`src/rtl/alu_mul_sequencer.sv`:
```
// Iterative shift-and-add multiplier that drives the shared ALU with ADDs for up to XLEN cycles.
// Optional MUL_EARLY_EXIT_EN: stop once the remaining multiplier bits are all zero.
`ifndef ALU_ADD
`define ALU_ADD 3'b000
`endif

module alu_mul_sequencer #(
  parameter int XLEN = 64
) (
  input  logic            clk,
  input  logic            rst_n,
  input  logic            start,
  input  logic [XLEN-1:0] op_a,
  input  logic [XLEN-1:0] op_b,
  output logic            busy,
  output logic            done,
  output logic [XLEN-1:0] product,
  output logic [XLEN-1:0] alu_a,
  output logic [XLEN-1:0] alu_b,
  output logic [2:0]      alu_control,
  input  logic [XLEN-1:0] alu_result
);

  // state  | meaning
  // S_IDLE | waiting for start
  // S_RUN  | one add/shift iteration per cycle, ALU borrowed
  // S_DONE | product valid, done pulse; start accepted here too
  localparam int CNT_W = $clog2(XLEN) + 1;
  localparam logic [CNT_W-1:0] LAST_CNT = CNT_W'(XLEN - 1);

  typedef enum logic [1:0] {S_IDLE, S_RUN, S_DONE} state_t;

  state_t            state_q, state_d;
  logic [XLEN-1:0]   acc_q, acc_d;
  logic [XLEN-1:0]   mcand_q, mcand_d;
  logic [XLEN-1:0]   mplier_q, mplier_d;
  logic [CNT_W-1:0]  cnt_q, cnt_d;
  logic [XLEN-1:0]   product_q, product_d;
  logic              last_iter;

  always_ff @(posedge clk or negedge rst_n) begin
    if (!rst_n) begin
      state_q   <= S_IDLE;
      acc_q     <= '0;
      mcand_q   <= '0;
      mplier_q  <= '0;
      cnt_q     <= '0;
      product_q <= '0;
    end else begin
      state_q   <= state_d;
      acc_q     <= acc_d;
      mcand_q   <= mcand_d;
      mplier_q  <= mplier_d;
      cnt_q     <= cnt_d;
      product_q <= product_d;
    end
  end

  always_comb begin
    state_d   = state_q;
    acc_d     = acc_q;
    mcand_d   = mcand_q;
    mplier_d  = mplier_q;
    cnt_d     = cnt_q;
    product_d = product_q;
    alu_a     = '0;
    alu_b     = '0;
    last_iter = 1'b0;
    case (state_q)
      S_IDLE, S_DONE: begin
        if (start) begin
          acc_d    = '0;
          mcand_d  = op_a;
          mplier_d = op_b;
          cnt_d    = '0;
          state_d  = S_RUN;
`ifdef MUL_EARLY_EXIT_EN
          if (op_b == '0) begin
            product_d = '0;
            state_d   = S_DONE;
          end
`endif
        end else if (state_q == S_DONE) begin
          state_d = S_IDLE;
        end
      end
      S_RUN: begin
        alu_a    = acc_q;
        alu_b    = mplier_q[0] ? mcand_q : '0;
        acc_d    = alu_result;
        mcand_d  = mcand_q << 1;
        mplier_d = mplier_q >> 1;
        cnt_d    = cnt_q + CNT_W'(1);
`ifdef MUL_EARLY_EXIT_EN
        last_iter = (cnt_q == LAST_CNT) || (mplier_d == '0);
`else
        last_iter = (cnt_q == LAST_CNT);
`endif
        if (last_iter) begin
          product_d = alu_result;
          state_d   = S_DONE;
        end
      end
      default: state_d = S_IDLE;
    endcase
  end

  assign busy        = (state_q == S_RUN);
  assign done        = (state_q == S_DONE);
  assign product     = product_q;
  assign alu_control = `ALU_ADD;

endmodule
```
`config.mk`:
```
export PLATFORM = ihp-sg13g2
export DESIGN_NAME = alu_mul_sequencer
export DESIGN_NICKNAME = d
export VERILOG_FILES = /design/src/rtl/alu_mul_sequencer.sv
export SDC_FILE = /design/constraint.sdc
export NUM_CORES = 1
export LEC_CHECK = 0
export ABC_AREA = 1
export ABC_CLOCK_PERIOD_IN_PS = 1300
export BUFFER_PORTS_ARGS = -buffer_cell sg13g2_buf_4
export CORE_ASPECT_RATIO = 1.2
export CORE_UTILIZATION = 54
export CTS_BUF_LIST = sg13g2_buf_4 sg13g2_buf_8
export CTS_CLUSTER_SIZE = 4
export DETAILED_ROUTE_END_ITERATION = 6
export PLACE_DENSITY = 0.9
export SLEW_MARGIN = 20
export SYNTH_ARGS = -nofsm -noshare
export SYNTH_HDL_FRONTEND = slang
export SYNTH_SLANG_ARGS = --single-unit
```
`constraint.sdc`:
```
create_clock -name clk -period 1.3 [get_ports clk]
set_input_delay 0.26 -clock clk [delete_from_list [all_inputs] [get_ports clk]]
set_output_delay 0.26 -clock clk [all_outputs]
set_load 0.02 [all_outputs]
```
Yosys cells after proc, flatten, opt, wreduce, memory -nomap -nowiden
Cells that the tools add are included.
{ "word_totals": {"ff_bits": 265, "input_bits": 195, "out_inout_bits": 197, "wordCells": 34} }
{ "classes": {"n_addsub": 1, "eq_ne": 6, "mux": 15, "reduce_logical": 6} }
{ "op_table": {"columns": ["cell", "n"], "rows": [
  ["64-bit 2-to-1 mux", 6],
  ["64-bit one-hot mux with 2 select lines", 3],
  ["7-bit one-hot mux with 2 select lines", 1],
  ["7-bit by 1-bit adder with 7-bit output (second input constant)", 1],
  ["7-bit by 6-bit == test with 1-bit output (second input constant)", 1],
  ["7-bit 2-to-1 mux", 1],
  ["2-bit 2-to-1 mux", 3],
  ["2-bit AND reduction", 3],
  ["2-bit one-hot mux with 2 select lines", 1],
  ["3-bit inequality test (second input constant)", 1],
  ["2-bit by 1-bit == test with 1-bit output (second input constant)", 1],
  ["2-bit == test (second input constant)", 1],
  ["2-bit zero test", 1],
  ["2-bit by 1-bit inequality test with 1-bit output (second input constant)", 1],
  ["2-bit inequality test (second input constant)", 1],
  ["2-bit nonzero test", 1],
  ["2-bit OR reduction", 1]
]} }

Longest topological paths before layout
Gate-level depths: netlist of run 1.
{ "depth": {"depth_word": 4, "depth_mapped": 8, "mapped_depth_nobuf": 6} }

Worst setup path after synthesis of run 1
Ideal clock, no wire load.
{ "synth_path": {"path_type": "register to output", "startpoint": "register state_q[0]", "endpoint": "output alu_b[10]", "arrival_time_ns": 0.807, "required_ns": 1.040, "path_slack_ns": 0.233, "path_stages_with_launch": 7, "n_path_buf": 2, "cell_sequence": "dfrbpq_1 inv_1 nor2_2 nand2_1 buf_1 buf_1 nor2_1"} }
{ "synth_between": {"elab_chain_cells": 2} }
{ "synth_rtl": {"columns": ["element", "line_no", "text"], "rows": [
  ["start, declared", "33", "state_t state_q, state_d;"],
  ["start signal, assigned", "50", "state_q <= state_d;"],
  ["2-bit by 1-bit == test with 1-bit output", "69", "case (state_q)"],
  ["64-bit 2-to-1 mux", "69", null],
  ["end, declared", "19", "output logic [XLEN-1:0] alu_b,"]
]} }
No other way between the ends.

Worst setup path in the final report of run 1
{ "layout_path": {"startpoint": "register state_q[0]", "endpoint": "output alu_b[56]"} }
Same word-level chain as after synthesis.

==> flow_summary.yaml, run 1 <==
critical_path:
  cp.buffers_inverters: 5
  reg2reg_slack_ns: -0.04
  crit_path_frequent_cell: "buf_8"
  path_class: "flop to primary output"
  cp.required_ns: 1.04
  path_cells: "inv_2, nor2_2, nand2_2, buf_8, buf_8, buf_8, nor2_2, buf_8"
  crit_family: "buffers and inverters"
  critical-path-max-stage-delay_ns: 0.18
  cp_slowest_cell: "dfrbpq_1"
  timing.rr.start: "state_q[0]$_DFFE_PN0P_"
  start_kind: "flop"
  end_kind: "primary output"
  reg2reg_depth: 12
  r2r-end: "product[19]$_DFFE_PN0P_"
  crit_fanout: 5
  worstPathArrival_ns: 1.21
synthesis:
  ys_seq_area_share_pct: 58.5
  synth_top_flop_cell: "dfrbpq_1"
  synth_warnings: 1
  netlist_instances: 1375
  ys_seq_elements: 265
  syn-cell-area_um2: 22200
  avgSynthCellArea_um2: 16.1
  yosysUniqueCellTypes: 21
cts:
  clk_pin_slew_ns: 0.03
  cts_max_path_buffers: 3
  worstSkewPairLatency_ns: 0.33
  cts_sinks: 265
  cts_tree: "built"
  cts_max_level: 4
  cts_buffers: 84
  root_buffer: "buf_8"
placed_design:
  dp_cells: 1889
  finalWeightedCongestion: 0.587
  portBuffers: 388
  dp_hpwl_um: 44800
sta:
  fin_ws_ns: -0.166
  clock.fmax_mhz: 682
  finClkSkew_ns: 0.0131
  grt_setup_unrepaired: "true"
  relSlewSlack_pct: 89.3
  finalSetupTns_ns: -12.92
  worst-slew-pin-transition_ns: 0.268
  drv_fanout: 1
  min_period_over_period_pct: 113
  hold_viol_final: 0
  min_period_ns: 1.47
  slew_viol_final: 0
  setup_viol: 140
final_layout:
  instances_no_fill: 2022
  areaGrowthSynthToFinish_pct: 58.4
  fill_cells: 1023
  final_cell_mix: "buf_4, buf_8, dfrbpq_1, o21ai_1, nand2_1"
  mostFrequentLayoutCell: "buf_4"
  n_antenna_cell: 0
  nNetsFinal: 2204
  drive_gt1_share_pct: 44.0
global_route:
  grt_first_pass_wirelength_um: 98400
  grt_max_degree: 17
  antenna_found_initial: 0
  overflow: 0
  grtUsageTotal_pct: 15.3
  grt_pass1_vias: 12500
floorplanning:
  std_cell_rows: 58
  die_h_um: 257
  taps: 0
  dieArea_um2: 56600
  dieWidth_um: 220
  initial_core_util_pct: 54.8
  pin_count: 392
  coreArea_um2: 40500
run_status:
  violations: "fanout limit, setup timing"
  status: "complete, but fails checks"
drt:
  via_per_inst: 6.86
  drcViolationCount: 0
  wl_per_cell_um: 38.4
  vias: 13900
  ant_nets: 0
  wl_um: 77700
  drt_first_pass_iters: 5
  drt_iter0_markers: 1677
min_path:
  min_path_type: "primary input to flop"
  min_from: "alu_result[15]"
  holdPathEnd: "product[15]$_DFFE_PN0P_"
  whs_path_depth: 3
power_and_ir_drop:
  power.density_nw_per_um2: 1200
  power.leakage_nw: 827
  vdd_drop_max_mv: 20.4
  power_w: 0.0423
run:
  maxCapViolations: 0
## state kept, by name, indices dropped and copies added (netlist names)
| register | cells |
|---|---|
| acc_q | 64 |
| mcand_q | 64 |
| mplier_q | 64 |
| cnt_q | 7 |
| product | 64 |
| state_q | 2 |
## how the worst max path moves through the flow
stage          cells past startpoint                   start         to  slack [ns]
4_1_cts                            8  state_q[0]$_DFFE_PN0P_  alu_b[10]       -0.17
6_report                           8  state_q[0]$_DFFE_PN0P_  alu_b[56]       -0.17
3_3_place_gp                       7  state_q[0]$_DFFE_PN0P_  alu_b[49]       -0.01
5_1_grt                            9  state_q[0]$_DFFE_PN0P_  alu_a[46]       -0.26
3_5_place_dp                       7  state_q[0]$_DFFE_PN0P_  alu_b[10]       -0.06
2_1_floorplan                      6  state_q[0]$_DFFE_PN0P_  alu_b[10]        0.23
## power breakdown
part | switching, W | total (W) | internal, W
sequential | 0.00140 | 0.0165 | 0.0151
combinational | 0.00846 | 0.0175 | 0.00900
clock | 0.00290 | 0.00836 | 0.00545
total | 0.0128 | 0.0423 | 0.0295
## layout make-up
cell class	instances	area (µm²)	share of cell area [%]
multi-input combinational	866	8170	23.2
timing repair buffer	650	10900	31.0
tie	3	21.8	0.0619
clock inverter	2	12.7	0.0361
inverter	139	793	2.26
clock buffer	97	2290	6.51
sequential	265	13000	36.9
## synth_stat cells, types with 6 or more instances
cell        n  area (µm²)
nor2b_1    67         608
buf_8       6         142
inv_1     138         751
buf_2      27         245
buf_1      57         414
nand2_1   263        1910
dfrbpq_1  265       13000
nand3_1    71         644
a22oi_1    63         683
nor2_1    129         936
a21oi_1    67         608
buf_4       9         131
o21ai_1   196        1780
## what timing repair did
action / in CTS / in global routing
endpoints found under the hold margin: 0 / 0
resized for setup: 219 / 349
setup buffers: 14 / 25
pin swaps: 10 / 22
setup endpoints to repair: 131 / 264
hold buffers: 0 / 0
## worst reg2reg max path: stages (launching register included)
cell,delay [ns]
dfrbpq_1,0.18
inv_2,0.03
nor2_2,0.10
buf_1,0.09
buf_2,0.07
buf_8,0.08
buf_8,0.07
buf_8,0.09
buf_8,0.09
buf_8,0.07
buf_8,0.08
nand3_1,0.17
nand2_2,0.08
## metrics by stage
stage	util (%)	hold slack, ns	worst slack [ns]	cell area [µm²]
after global routing	86.8	0.0854	-0.260	35200
after CTS	80.7	0.0882	-0.169	32700
after floorplan	-	0.266	0.233	22200
final	86.8	0.111	-0.166	35200
after detailed placement	71.2	0.280	-0.0565	28800
after global placement	71.1	0.275	-0.0123	28800
## per-layer routing
layer	GRT usage, %	routed length, µm
Metal5	0	151
Metal3	20.0	27900
Metal4	2.39	10200
Metal2	41.4	39500
## logic make-up after synthesis
group | Yosys count | synth area share (%)
simple gates | 540 | 19.0
compound gates | 326 | 13.8
flops | 265 | 58.5
buf+inv | 243 | 8.63
other cells | 1 | 0.0327
Note: power is estimated with default switching activity, not from simulation.
==> inputs of run 2 (changes only) <==
CORE_UTILIZATION = 40   (was 54)
PLACE_DENSITY = 0.71   (was 0.9)
==> run 2 against run 1 <==
The flow still finishes with violations (fanout limit, setup timing). Via count down 17%. Setup slack worse by 0.064 ns. Sequential power down 2%. Die area up 30%. Sequential share of layout area up 2.2 points. Clock-buffer cell count unchanged. Cell count down 0.74%. First-iteration DRC count down 65%. Non-clock buffer count down 15. Critical endpoint is now alu_b[45]. Largest power group is now registers.
==> flow_summary.yaml, run 2 (same netlist as run 1, synthesis figures left out) <==
critical_path:
  reg2reg_depth: 10
  r2r-end: "mcand_q[28]$_DFFE_PN0P_"
  end_kind: "primary output"
  path_class: "flop to primary output"
  timing.rr.start: "state_q[0]$_DFFE_PN0P_"
  worstPathArrival_ns: 1.27
  cp_slowest_cell: "dfrbpq_2"
  start_kind: "flop"
  critical-path-max-stage-delay_ns: 0.19
  cp.required_ns: 1.04
  path_cells: "inv_2, nor2_2, buf_8, nand2_2, buf_8, buf_16, nor2_2, buf_8"
  crit_path_frequent_cell: "buf_8"
  crit_fanout: 8
  reg2reg_slack_ns: 0.02
final_layout:
  drive_gt1_share_pct: 37.3
  instances_no_fill: 2007
  fill_cells: 2698
  mostFrequentLayoutCell: "buf_4"
  n_antenna_cell: 0
  nNetsFinal: 2189
  final_cell_mix: "buf_4, nand2_1, dfrbpq_1, buf_8, o21ai_1"
  areaGrowthSynthToFinish_pct: 49.5
drt:
  wl_um: 60900
  vias: 11500
  wl_per_cell_um: 30.4
  via_per_inst: 5.72
  ant_nets: 0
  drcViolationCount: 0
  drt_iter0_markers: 589
  drt_first_pass_iters: 4
sta:
  clock.fmax_mhz: 654
  relSlewSlack_pct: 90.7
  setup_viol: 128
  fin_ws_ns: -0.230
  hold_viol_final: 0
  min_period_ns: 1.53
  worst-slew-pin-transition_ns: 0.232
  drv_fanout: 1
  min_period_over_period_pct: 118
  slew_viol_final: 0
  grt_setup_unrepaired: "true"
  finClkSkew_ns: 0.00790
  finalSetupTns_ns: -20.52
  holdWs_ns: 0.106
run:
  maxCapViolations: 0
cts:
  clk_pin_slew_ns: 0.02
  cts_tree: "built"
  cts_sinks: 265
  cts.hold.buffers_added: 0
  cts_max_level: 4
  worstSkewPairLatency_ns: 0.33
  root_buffer: "buf_8"
  cts_max_path_buffers: 3
  cts_buffers: 84
placed_design:
  finalWeightedCongestion: 0.605
  dp_cells: 1885
  dp_hpwl_um: 46900
  portBuffers: 388
floorplanning:
  die_h_um: 293
  pin_count: 392
  taps: 0
  initial_core_util_pct: 40.8
  dieArea_um2: 73300
  std_cell_rows: 67
  dieWidth_um: 250
  coreArea_um2: 54300
global_route:
  grt_pass1_vias: 12100
  grt_max_degree: 17
  antenna_found_initial: 0
  grt_first_pass_wirelength_um: 88900
  overflow: 0
  grtUsageTotal_pct: 10.5
run_status:
  violations: "fanout limit, setup timing"
  status: "complete, but fails checks"
min_path:
  whs_path_depth: 3
  min_from: "alu_result[5]"
  min_path_type: "primary input to flop"
  holdPathEnd: "product[5]$_DFFE_PN0P_"
power_and_ir_drop:
  power.density_nw_per_um2: 1170
  vdd_drop_max_mv: 14.4
  power.leakage_nw: 1660
-- run 2: area by class of cell --
cell class / count / area (µm²) / area share [%]
sequential: 265 / 13000 / 39.1
multi-input combinational: 866 / 7680 / 23.1
clock inverter: 2 / 12.7 / 0.0383
tie: 3 / 21.8 / 0.0656
inverter: 139 / 764 / 2.30
clock buffer: 97 / 2290 / 6.89
timing repair buffer: 635 / 9440 / 28.4
-- run 2: worst max path at each step --
stage	start	end	slack (ns)	depth (start not counted)
2_1_floorplan	state_q[0]$_DFFE_PN0P_	alu_b[10]	0.23	6
3_3_place_gp	state_q[0]$_DFFE_PN0P_	alu_b[40]	-0.03	8
3_5_place_dp	start	mplier_q[34]$_DFFE_PN0P_	-0.12	10
4_1_cts	state_q[0]$_DFFE_PN0P_	alu_a[2]	-0.26	9
5_1_grt	state_q[0]$_DFFE_PN0P_	alu_b[31]	-0.34	8
6_report	state_q[0]$_DFFE_PN0P_	alu_b[45]	-0.23	8
-- run 2: report_power, final --
| group | switching [W] | internal, W | total (W) |
|---|---|---|---|
| clock | 0.00265 | 0.00544 | 0.00810 |
| combinational | 0.00721 | 0.00743 | 0.0146 |
| sequential | 0.00107 | 0.0151 | 0.0161 |
-- run 2: metrics by stage --
stage | setup WS (ns) | util (%) | power [W] | cell area, µm²
after floorplan | 0.233 | - | 0.0218 | 22200
after global placement | -0.0260 | 53.3 | 0.0274 | 29000
after detailed placement | -0.120 | 53.4 | 0.0277 | 29000
after CTS | -0.258 | 59.8 | 0.0378 | 32500
after global routing | -0.345 | 61.1 | 0.0406 | 33200
final | -0.230 | 61.1 | 0.0389 | 33200
-- run 2: what timing repair did --
| item | CTS | global route |
|---|---|---|
| resized for setup | 195 | 106 |
| setup buffers | 12 | 14 |
| setup endpoints to repair | 136 | 293 |
| pin swaps | 4 | 14 |
-- run 2: critical path: cells and delay by family, from the launching register on --
kind          cells  cell delay, ns
buf+inv           5            0.46
flops             1            0.19
simple gates      3            0.30
-- run 2: layer usage --
| layer | GRT usage (%) | vias to the layer above | wire length [µm] |
|---|---|---|---|
| Metal5 | 0 | - | 0 |
| Metal4 | 0.0177 | 0 | 1050 |
| Metal3 | 18.2 | 203 | 29200 |
| Metal2 | 24.2 | 5342 | 30700 |
| Metal1 | - | 5929 | - |
==> inputs of run 3 (changes only) <==
--- a/config.mk
+++ b/config.mk
@@ -8,3 +8,3 @@
 export ABC_AREA = 1
-export ABC_CLOCK_PERIOD_IN_PS = 1300
+export ABC_CLOCK_PERIOD_IN_PS = 1900
 export BUFFER_PORTS_ARGS = -buffer_cell sg13g2_buf_4
@@ -16,3 +16,3 @@
 export PLACE_DENSITY = 0.71
-export SLEW_MARGIN = 20
+export SLEW_MARGIN = 40
 export SYNTH_ARGS = -nofsm -noshare
==> constraint.sdc (replaced) <==
create_clock -name clk -period 1.9 [get_ports clk]
set_input_delay 0.38 -clock clk [delete_from_list [all_inputs] [get_ports clk]]
set_output_delay 0.38 -clock clk [all_outputs]
set_load 0.005 [all_outputs]
==> run 3 against run 2 <==
Sequential power is 32% lower. First-iteration DRC count is 2.7% higher. Sequential share of layout area is 3.2 points higher. Power is 40% lower. Highest routed layer unchanged. Sequential cell count stayed put. Largest power group unchanged. Hold slack better by 0.12 ns. Combinational power is 54% lower. Via count is 1.5% lower. Non-clock buffer count is 36 lower. Die area stayed put. The flow finishes with violations (fanout limit).
==> flow_summary.yaml, run 3 (same netlist as run 1, synthesis figures left out) <==
drt:
  drcViolationCount: 0
  wl_um: 57900
  via_per_inst: 5.74
  drt_first_pass_iters: 4
  ant_nets: 0
  drt_iter0_markers: 605
  wl_per_cell_um: 29.4
  vias: 11300
run_status:
  status: "complete, but fails checks"
  violations: "fanout limit"
placed_design:
  placed_area_um2: 28400
  portBuffers: 388
  finalWeightedCongestion: 0.602
  dp_hpwl_um: 46800
  dp_cells: 1872
critical_path:
  start_kind: "flop"
  worstPathArrival_ns: 1.39
  crit_fanout: 8
  reg2reg_slack_ns: 0.27
  r2r-end: "mplier_q[37]$_DFFE_PN0P_"
  cp.required_ns: 1.52
  end_kind: "primary output"
  timing.rr.start: "state_q[0]$_DFFE_PN0P_"
  reg2reg_depth: 9
  path_class: "flop to primary output"
floorplanning:
  initial_core_util_pct: 40.8
  dieArea_um2: 73300
  pin_count: 392
  std_cell_rows: 67
  coreArea_um2: 54300
  die_h_um: 293
  dieWidth_um: 250
  taps: 0
sta:
  min_period_ns: 1.77
  finClkSkew_ns: 0.00858
  drv_fanout: 1
  relSlewSlack_pct: 87.5
  holdWs_ns: 0.224
  setup_viol: 0
  finalSetupTns_ns: 0
  worst-slew-pin-transition_ns: 0.312
  slew_viol_final: 0
  min_period_over_period_pct: 93.1
  clock.fmax_mhz: 565
  hold_viol_final: 0
  grt_setup_unrepaired: "true"
final_layout:
  fin_area_um2: 30700
  mostFrequentLayoutCell: "buf_4"
  n_antenna_cell: 0
  final_cell_mix: "buf_4, dfrbpq_1, nand2_1, o21ai_1, buf_1"
  fill_cells: 2943
  drive_gt1_share_pct: 26.9
  nNetsFinal: 2153
  areaGrowthSynthToFinish_pct: 38.2
  instances_no_fill: 1971
power_and_ir_drop:
  internal_power_w: 0.0173
  p_sw_w: 0.00602
  comb_power_share_pct: 28.8
  power.leakage_nw: 1730
  clkPwrFrac_pct: 23.8
  power_w: 0.0233
  power.density_nw_per_um2: 760
  p_seq_share_pct: 47.4
  vdd_drop_max_mv: 13.6
  switching_share_pct: 25.8
cts:
  cts_buffers: 84
  cts_max_path_buffers: 3
  postCtsResizedCells: 0
  worstSkewPairLatency_ns: 0.33
  cts_max_level: 4
  cts.hold.buffers_added: 0
  cts_tree: "built"
  cts_setup_buffers: 0
  root_buffer: "buf_8"
  clk_pin_slew_ns: 0.03
  cts_sinks: 265
min_path:
  min_path_type: "primary input to flop"
  min_from: "alu_result[45]"
  holdPathEnd: "product[45]$_DFFE_PN0P_"
  whs_path_depth: 3
global_route:
  grtUsageTotal_pct: 10.2
  overflow: 0
  grt_pass1_vias: 12000
  grt_first_pass_wirelength_um: 86200
  antenna_found_initial: 0
  grt_max_degree: 17
run:
  maxCapViolations: 0
## run 3: power by group through the flow
stage	registers (W)	logic (W)	clock network, W
floorplan	0.0108	0.00328	0
global placement	0.0110	0.00654	0
detailed placement	0.0111	0.00670	0
CTS	0.0110	0.00672	0.00558
global route	0.0112	0.00742	0.00585
finish	0.0110	0.00672	0.00555
## run 3: through the flow
step	utilization (%)	setup WS, ns
6_report	56.4	0.130
5_1_grt	56.4	-0.0236
4_1_cts	56.4	0.0147
3_5_place_dp	52.2	0.264
3_3_place_gp	52.1	0.291
2_1_floorplan	-	0.798
## run 3: layout make-up
class,count,area [µm²],share of cell area (%)
flip-flops and latches,265,13000,42.3
repair buffers,599,7310,23.8
multi-input cells,866,7290,23.8
clock buffers,97,2290,7.46
inverters,139,760,2.48
tie cells,3,21.8,0.0710
clock inverters,2,12.7,0.0414
## run 3: per-layer routing
metal	routed length, µm	global-route usage [%]
Metal2	28700	23.7
Metal3	28100	17.6
Metal4	1060	0.0530
Metal5	0	0
## run 3: how the worst max path moves through the flow
stage          slack, ns  depth (start not counted)                       end              startpoint
6_report            0.13                          8                 alu_b[27]  state_q[0]$_DFFE_PN0P_
4_1_cts             0.01                          8                 alu_a[58]  state_q[0]$_DFFE_PN0P_
5_1_grt            -0.02                          8                 alu_a[44]  state_q[0]$_DFFE_PN0P_
3_3_place_gp        0.29                          8  mplier_q[52]$_DFFE_PN0P_                   start
2_1_floorplan       0.80                          6   mcand_q[53]$_DFFE_PN0P_                   start
3_5_place_dp        0.26                          9  mplier_q[37]$_DFFE_PN0P_  state_q[0]$_DFFE_PN0P_
## run 3: worst max-delay path: stages, from the launching register on
cell	delay (ns)
dfrbpq_1	0.21
inv_1	0.05
nor2_2	0.08
nand2_1	0.14
buf_4	0.14
buf_2	0.09
buf_1	0.13
nor2_1	0.10
buf_4	0.12
